$ cat src/rtl/sc_io_display_pkg.sv
// ---------------------------------------------------------------------------
// sc_io_pkg
// Shared definitions for the CPU output-port seven-segment display block:
//   - FSM state encoding for the LOAD/SHIFT/STORE conversion loop
//   - segment constants (blank, dash) and the 0..9 digit code table
//   - port count and conversion limits
//   - one double-dabble step helper used by the converter
// Segment patterns are active-low, bit[6]=g .. bit[0]=a.
// ---------------------------------------------------------------------------
package sc_io_pkg;

  // Conversion loop states; there is deliberately no idle state.
  typedef enum logic [1:0] {
    ST_LOAD  = 2'd0,
    ST_SHIFT = 2'd1,
    ST_STORE = 2'd2
  } state_t;

  localparam int NUM_PORTS    = 3;
  localparam int SHIFT_CYCLES = 7;

  // Largest value that fits in two decimal digits.
  localparam logic [6:0] MAX_VALUE = 7'd99;

  localparam logic [6:0] SEG_BLANK = 7'b1111111;
  localparam logic [6:0] SEG_DASH  = 7'b0111111;

  // Digit code table, index 9 on the left down to index 0 on the right.
  localparam logic [9:0][6:0] SEG_TABLE = {
    7'b0010000,  // 9
    7'b0000000,  // 8
    7'b1111000,  // 7
    7'b0000010,  // 6
    7'b0010010,  // 5
    7'b0011001,  // 4
    7'b0110000,  // 3
    7'b0100100,  // 2
    7'b1111001,  // 1
    7'b1000000   // 0
  };

  // Add-3 correction applied to a BCD digit before it is doubled.
  function automatic logic [3:0] add3(input logic [3:0] d);
    return (d >= 4'd5) ? (d + 4'd3) : d;
  endfunction

  // One double-dabble step on the 15-bit working register:
  // [14:11] tens, [10:7] units, [6:0] remaining binary bits.
  function automatic logic [14:0] dabble_step(input logic [14:0] w);
    logic [14:0] adj;
    adj = {add3(w[14:11]), add3(w[10:7]), w[6:0]};
    return {adj[13:0], 1'b0};
  endfunction

endpackage

$ cat src/rtl/sc_io_display_decode.sv
// ---------------------------------------------------------------------------
// sc_seg7_decode
// Purely combinational BCD digit to seven-segment pattern decoder.
// Ports:
//   digit - 4-bit BCD digit (values above 9 show blank)
//   seg   - 7-bit active-low segment pattern, bit[6]=g .. bit[0]=a
// ---------------------------------------------------------------------------
module sc_seg7_decode
  import sc_io_pkg::*;
(
  input  logic [3:0] digit,
  output logic [6:0] seg
);

  // Table lookup; anything that is not a decimal digit is shown as blank.
  always_comb begin
    seg = SEG_BLANK;
    if (digit <= 4'd9) begin
      seg = SEG_TABLE[digit];
    end
  end

endmodule

$ cat src/rtl/sc_io_display.sv
// ---------------------------------------------------------------------------
// sc_io_display
// Shows the low 7 bits of three CPU output ports as two decimal digits each
// on six seven-segment displays. A free-running loop samples one port,
// converts it to BCD by double-dabble over 7 cycles and writes that port's
// digit pair, then moves on to the next port round-robin.
// Parameters:
//   LZ_BLANK  - when 1, a tens digit of 0 is shown blank
// Ports:
//   clock     - single clock, rising edge
//   resetn    - synchronous active-low reset
//   out_port0 - CPU port 0, shown on hex1 (tens) : hex0 (units)
//   out_port1 - CPU port 1, shown on hex3 (tens) : hex2 (units)
//   out_port2 - CPU port 2, shown on hex5 (tens) : hex4 (units)
//   hex0..5   - registered active-low segment patterns
//   busy      - high while a conversion is shifting
//   update    - one-cycle pulse when a digit pair has just been written
// ---------------------------------------------------------------------------
module sc_io_display
  import sc_io_pkg::*;
#(
  parameter bit LZ_BLANK = 1'b0
) (
  input  logic        clock,
  input  logic        resetn,
  input  logic [31:0] out_port0,
  input  logic [31:0] out_port1,
  input  logic [31:0] out_port2,
  output logic [6:0]  hex0,
  output logic [6:0]  hex1,
  output logic [6:0]  hex2,
  output logic [6:0]  hex3,
  output logic [6:0]  hex4,
  output logic [6:0]  hex5,
  output logic        busy,
  output logic        update
);

  state_t      state;
  state_t      state_next;
  logic [1:0]  port_idx;
  logic [2:0]  shift_cnt;
  logic [31:0] hold_value;
  logic [14:0] working;
  logic [31:0] port_value;
  logic        load_en;
  logic        shift_en;
  logic        store_en;
  logic        out_of_range;
  logic [6:0]  tens_seg;
  logic [6:0]  units_seg;
  logic [6:0]  tens_code;
  logic [6:0]  units_code;

  // State register. Reset parks the loop in LOAD so the first edge after
  // release samples port 0.
  always_ff @(posedge clock) begin
    if (!resetn) begin
      state <= ST_LOAD;
    end else begin
      state <= state_next;
    end
  end

  // Next-state logic: one LOAD cycle, seven SHIFT cycles, one STORE cycle.
  always_comb begin
    state_next = state;
    case (state)
      ST_LOAD:  state_next = ST_SHIFT;
      ST_SHIFT: begin
        if (shift_cnt == 3'(SHIFT_CYCLES - 1)) begin
          state_next = ST_STORE;
        end
      end
      ST_STORE: state_next = ST_LOAD;
      default:  state_next = ST_LOAD;
    endcase
  end

  // Output decode of the state into datapath strobes and the busy flag.
  always_comb begin
    load_en  = 1'b0;
    shift_en = 1'b0;
    store_en = 1'b0;
    busy     = 1'b0;
    case (state)
      ST_LOAD:  load_en = 1'b1;
      ST_SHIFT: begin
        shift_en = 1'b1;
        busy     = 1'b1;
      end
      ST_STORE: store_en = 1'b1;
      default:  load_en = 1'b0;
    endcase
  end

  // Round-robin port selection.
  always_comb begin
    case (port_idx)
      2'd0:    port_value = out_port0;
      2'd1:    port_value = out_port1;
      2'd2:    port_value = out_port2;
      default: port_value = out_port0;
    endcase
  end

  // Conversion datapath. The sample taken in LOAD is the only thing that is
  // converted, so port changes during SHIFT/STORE cannot disturb it.
  always_ff @(posedge clock) begin
    if (!resetn) begin
      hold_value <= '0;
      working    <= '0;
      shift_cnt  <= '0;
    end else if (load_en) begin
      hold_value <= port_value;
      working    <= {8'd0, port_value[6:0]};
      shift_cnt  <= '0;
    end else if (shift_en) begin
      working    <= dabble_step(working);
      shift_cnt  <= shift_cnt + 3'd1;
    end
  end

  // Anything with upper bits set or above 99 cannot be shown in two digits.
  assign out_of_range = (hold_value[31:7] != '0) || (hold_value[6:0] > MAX_VALUE);

  sc_seg7_decode u_tens_decode (
    .digit (working[14:11]),
    .seg   (tens_seg)
  );

  sc_seg7_decode u_units_decode (
    .digit (working[10:7]),
    .seg   (units_seg)
  );

  // Final patterns for the pair: dashes when out of range, optional blanking
  // of a zero tens digit. The units digit is always shown.
  always_comb begin
    tens_code  = tens_seg;
    units_code = units_seg;
    if (out_of_range) begin
      tens_code  = SEG_DASH;
      units_code = SEG_DASH;
    end else if (LZ_BLANK && (working[14:11] == 4'd0)) begin
      tens_code  = SEG_BLANK;
    end
  end

  // Display registers, port index and the update pulse. Only the pair of the
  // port just converted is written; the other four displays hold.
  always_ff @(posedge clock) begin
    if (!resetn) begin
      hex0     <= SEG_BLANK;
      hex1     <= SEG_BLANK;
      hex2     <= SEG_BLANK;
      hex3     <= SEG_BLANK;
      hex4     <= SEG_BLANK;
      hex5     <= SEG_BLANK;
      port_idx <= '0;
      update   <= 1'b0;
    end else begin
      update <= store_en;
      if (store_en) begin
        case (port_idx)
          2'd0: begin
            hex0 <= units_code;
            hex1 <= tens_code;
          end
          2'd1: begin
            hex2 <= units_code;
            hex3 <= tens_code;
          end
          default: begin
            hex4 <= units_code;
            hex5 <= tens_code;
          end
        endcase
        if (port_idx == 2'(NUM_PORTS - 1)) begin
          port_idx <= '0;
        end else begin
          port_idx <= port_idx + 2'd1;
        end
      end
    end
  end

endmodule

$ cat config.mk
export PLATFORM = ihp-sg13g2
export DESIGN_NAME = sc_io_display
export DESIGN_NICKNAME = d
export VERILOG_FILES = /design/src/rtl/sc_io_display_pkg.sv /design/src/rtl/sc_io_display_decode.sv /design/src/rtl/sc_io_display.sv
export SDC_FILE = /design/constraint.sdc
export NUM_CORES = 1
export LEC_CHECK = 0
export BUFFER_PORTS_ARGS = -buffer_cell sg13g2_buf_2
export CAP_MARGIN = 10
export CORE_MARGIN = 20
export CORE_UTILIZATION = 56
export CTS_BUF_LIST = sg13g2_buf_8
export DETAILED_ROUTE_END_ITERATION = 7
export PLACE_DENSITY_LB_ADDON = 0.3
export SLEW_MARGIN = 20
export SYNTH_ARGS = -nofsm -noshare
export SYNTH_HDL_FRONTEND = slang
export SYNTH_SLANG_ARGS = --single-unit
$ cat constraint.sdc
create_clock -name clock -period 1.4 [get_ports clock]
set_input_delay 0.14 -clock clock [delete_from_list [all_inputs] [get_ports clock]]
set_output_delay 0.14 -clock clock [all_outputs]
set_load 0.02 [all_outputs]
# [Yosys cells after proc, flatten, opt, wreduce, memory -nomap -nowiden]
# Memories as Yosys holds them, arrays and structs flattened. A register that Yosys moved wholly into a read port is not among the register bits.
# Index checks and enable logic that the tools add are counted.
[totals] n_memories=2 reg_bits=97 out_inout_bits=44 mem_bits_ro=224
[memory_table] name="(no name shown)" words=16 word_bits=7 rd=1 rd_ports_with_merged_regs=1 write_ports=0 line_no="sc_io_display_decode.sv:19" text="seg = SEG_TABLE[digit];"
[memory_table] name="(no name shown)" words=16 word_bits=7 rd=1 rd_ports_with_merged_regs=1 write_ports=0 line_no="sc_io_display_decode.sv:19"
[op_classes] n_addsub=4 n_mux=21 n_lt_le_gt_ge=7 n_reduce_logical=10 n_bitwise=2 eq_ne=6
[op_table] op="32-bit case mux with 2 select lines" count=1
[op_table] op="7-bit 2-to-1 mux" count=8
[op_table] op="25-bit nonzero test" count=1
[op_table] op="4-bit 2-to-1 mux" count=5
[op_table] op="4-bit by 5-bit less-than comparator with 1-bit output (second input constant)" count=2
[op_table] op="4-bit by 3-bit >= comparator with 1-bit output (second input constant)" count=2
[op_table] op="4-bit less-or-equal comparator (second input constant)" count=2
[op_table] op="7-bit > comparator (second input constant)" count=1
[op_table] op="2-bit AND reduction" count=3
[op_table] op="4-bit by 2-bit adder with 4-bit output (second input constant)" count=1
[op_table] op="2-bit by 1-bit == test with 1-bit output (second input constant)" count=2
[op_table] op="2-bit == test (second input constant)" count=2
[op_table] op="2-bit logical NOT" count=2
[op_table] op="2-bit 2-to-1 mux" count=2
[op_table] op="2-bit case mux with 2 select lines" count=1
[op_table] op="2-bit OR reduction" count=2
[op_table] op="3-bit by 1-bit adder with 3-bit output (second input constant)" count=1
[op_table] op="3-bit by 2-bit adder with 3-bit output (second input constant)" count=1
[op_table] op="3-bit == test (second input constant)" count=1
[op_table] op="1-bit 2-to-1 mux" count=3
[op_table] op="3-bit 2-to-1 mux" count=1
[op_table] op="2-bit by 1-bit adder with 2-bit output (second input constant)" count=1
[op_table] op="2-bit inequality test (second input constant)" count=1
[op_table] op="1-bit inverter" count=2
[op_table] op="other kinds (2)" count=2

# [Depth between registers and ports, before layout]
[logic_depth] word_depth=4 mapped_depth=9 ltp_nobuf=7

# [By module]
# Synthesis repeated with hierarchy kept, for this count alone.
[hier_totals] cells_unflattened=637 hier_area_um2=10669.0
[by_module_without_submodules] module="sc_io_display" instances=1 cells_per_inst=584 seq_area_each_um2=4653.9 area_each_um2=10146.5
[by_module_without_submodules] module="sc_seg7_decode at u_tens_decode" instances=1 cells_per_inst=27 seq_area_each_um2=0.0 area_each_um2=286.6
[by_module_without_submodules] module="sc_seg7_decode at u_units_decode" instances=1 cells_per_inst=26 seq_area_each_um2=0.0 area_each_um2=235.8

# [Worst setup path before layout]
# OpenSTA, ideal clock, no wires.
[synth_path] path_type="flip-flop to flip-flop" startpoint="register state[1]" endpoint="register (tool-made name)" arrival_ps=984 path_stages_with_launch=10 path_buffers=3 path_slack_ps=290 path_cell_list="dfrbpq_1 -> buf_16 -> nand2b_1 -> buf_4 -> a21oi_1 -> a221oi_1 -> buf_2 -> nand2b_1 -> nand3_1 -> a21oi_1"
[synth_rtl] element="start: declaration" line_no="sc_io_display.sv:39" text="state_t state;"
[synth_rtl] element="start signal: assignment" line_no="sc_io_display.sv:61" text="state <= state_next;"

# [Worst setup path after layout]
[layout_path] startpoint="register hold_value[22]" endpoint="register hex3[3]"
[layout_via] elab_chain_cells=3
[layout_lines] element="start: declaration" line_no="sc_io_display.sv:43" text="logic [31:0] hold_value;"
[layout_lines] element="start signal: assignment" line_no="sc_io_display.sv:115" text="hold_value <= port_value;"
[layout_lines] element="25-bit nonzero test" line_no="sc_io_display.sv:125" text="assign out_of_range = (hold_value[31:7] != '0) || (hold_value[6:0] > MAX_VALUE);"
[layout_lines] element="1-bit logical OR" line_no="sc_io_display.sv:125"
[layout_lines] element="7-bit 2-to-1 mux" line_no="sc_io_display.sv:142" text="if (out_of_range) begin"
[layout_lines] element="end signal: assignment" line_no="sc_io_display.sv:172" text="hex3 <= tens_code;"
[layout_lines] element="end: declaration" line_no="sc_io_display.sv:32" text="output logic [6:0] hex3,"
# Every way passes these cells.
# A chain may end at the register's enable or synchronous reset.

==> impl_metrics.ini <==
[status]
outcome = complete, but fails checks
violations = fanout limit

[yosys]
synth.avg_cell_area_sq_um = 16.1
syn_inst = 642
synth_cell_types = 33
yosys.area.top_type_share_pct = 51.6
synth_warnings = 1
synth_top_cells_by_area = dfrbpq_1 52%, a21oi_1 8.5%, mux2_1 6.5%
synth-seq-cells = 109
yosysSeqAreaShare_pct = 51.6
netlist_area_sq_um = 10300
yosys.area.top_type = dfrbpq_1

[die]
die_y_microns = 176
num_rows = 35
num_io_pins = 142
n_tap_cell = 0
core-area_sq_um = 17900
dieArea_sq_um = 30900
die_x_microns = 176
initial_core_util_pct = 57.7

[clock_tree]
path_clk_slew_ps = 30
clockBufferDepth = 2
clock_latency_ps = 230
cts.sinks = 109
cts_root_buffer = buf_8
htreeDepth = 4
cts_tree = done
cts_buffers = 17

[finish]
mostFrequentLayoutCells = 154 x buf_2, 109 x dfrbpq_1, 109 x tiehi
post-route-util_pct = 73.3
drive_gt1_share_pct = 21.3
syn2layout_area_growth_pct = 26.9
nFillCells = 829
finalNetCount = 1038
antenna_cells = 0
layout_commonest_cell = buf_2

[detailed_routing]
drt-total-wl_mm = 21.6
drt-pass1-iter-count = 5
drtAntennaViolNets = 0
initialDrtViolationCount = 199
routed_via_density = 5.50
dr_total_vias = 5173
wl_per_cell_microns = 23.0
drc_errors = 0

[grt]
grt_max_degree = 17
grt_pass1_vias = 5149
antenna_found_initial = 0
grtUsageTotal_pct = 9.43
grt_overflow_total = 0
grt_pass1_wl_mm = 33.9

[run]
maxCapViolations = 0

[placement]
hpwlAfterDp_mm = 17.8
gp_congestion = 0.559
port_buffers = 141

[timing]
min_period_ps = 1320
max_freq_ghz = 0.755
finClkSkew_ps = 2.76
tightestPinTransition_ps = 350
hold_viol = 0
maxSlewHeadroom_pct = 86.1
slew_viol_final = 0
setup_viol = 0
fin_hold_ws_ps = 148
fin_crit_sh_pct = 94.5
fanout_violations = 1

[setup_path]
crit_path_max_fanout = 6
cp-start-kind = register
worstSetupEndpointType = register
cp.arrival_ps = 1420
cp.required_ps = 1500
criticalPathCategory = register to register

[min_path]
hp-class = input port to register

[power]
power.density_nw_per_um2 = 474
p_leak_nw = 374
ir_worst_vdd_mv = 4.63
[synthesized netlist by cell type]
cell type and count:
nor3_2 1, nor4_1 6, nor3_1 9, xor2_1 3
a22oi_1 29, and3_1 1, nor2_1 74, dfrbpq_1 109
a21oi_1 97, xnor2_1 5, nand2_1 62, inv_2 2
and2_1 5, nor2b_1 30, nand2b_2 2, o21ai_1 43
buf_8 1, buf_2 21, a21oi_2 2, nand2b_1 14
tiehi 1, or2_1 5, buf_1 19, nand2_2 1
nor2_2 7, buf_16 1, nand4_1 1, a21o_1 3
nand3_1 8, inv_1 37, mux2_1 37, buf_4 2
a221oi_1 4
[power by group]
group	internal, mW	switching, mW
Sequential	4.15	0.0386
Clock	0.892	0.703
Combinational	0.206	0.233
[through the flow]
step / TNS (ps) / power [mW] / cells / area, sq um / setup slack, ps
finish: 0 / 6.22 / 941 / 13100 / 76.3
global route: -5.24 / 6.40 / 941 / 13100 / -3.87
CTS: 0 / 6.24 / 937 / 13000 / 3.70
detailed placement: 0 / 4.64 / 917 / 12600 / 10.7
global placement: 0 / 4.62 / 917 / 12600 / 83.0
floorplan: 0 / 4.47 / 750 / 11100 / 290
[area by class of cell]
type                       count  area (sq um)  share of cell area (%)
tie                          109           791                    6.03
timing repair buffer         215          1950                    14.8
clock inverter                 3          16.3                   0.124
multi-input combinational    449          4410                    33.6
clock buffer                  17           401                    3.06
sequential                   109          5340                    40.7
inverter                      39           216                    1.65
[path summary, 6_finish.rpt]
| kind | startpoint | cells after the start | endpoint | slack, ps |
|---|---|---|---|---|
| setup / recovery | hold_value[22] | 7 | hex3[3] | 80 |
| setup reg to reg | hold_value[22] | 7 | hex3[3] | 80 |
| hold reg to reg | working[1] | 2 | working[1] | 300 |
| hold / removal | resetn | 3 | state[0] | 150 |
[worst max-delay path, stage by stage, from the launching register on]
cell and delay (ps):
dfrbpq_1 200, nor4_2 150, nand3_1 160, nor3_2 220, nand2_1 110, buf_2 110
nor2_2 140, a21oi_1 100
[logic make-up (layout without fill, tap and decap cells)]
logic type / after synthesis / after routing / share of synthesized area, %
buffers and inverters: 83 / 274 / 6.21
other: 1 / 109 / 0.0702
AO/OA/AOI/OAI: 178 / 178 / 16.5
XOR/XNOR: 8 / 8 / 1.12
flip-flops: 109 / 109 / 51.6
multiplexers: 37 / 37 / 6.49
AND/OR/NAND/NOR: 226 / 226 / 17.9
[timing repair]
action	CTS	global route
setup buffers	0	4
endpoints found under the setup margin	0	42
hold buffers	0	0
gates resized for setup	0	7
[metal layers]
layer   vias to the layer above  track usage, %  wire (microns)
Metal5                        -               0               4
Metal4                        2               0             668
Metal3                      127            13.0            8340
Metal2                     2298            26.3           12600
Metal1                     2746               -               -
No activity file was read; power rests on OpenSTA's default activity.
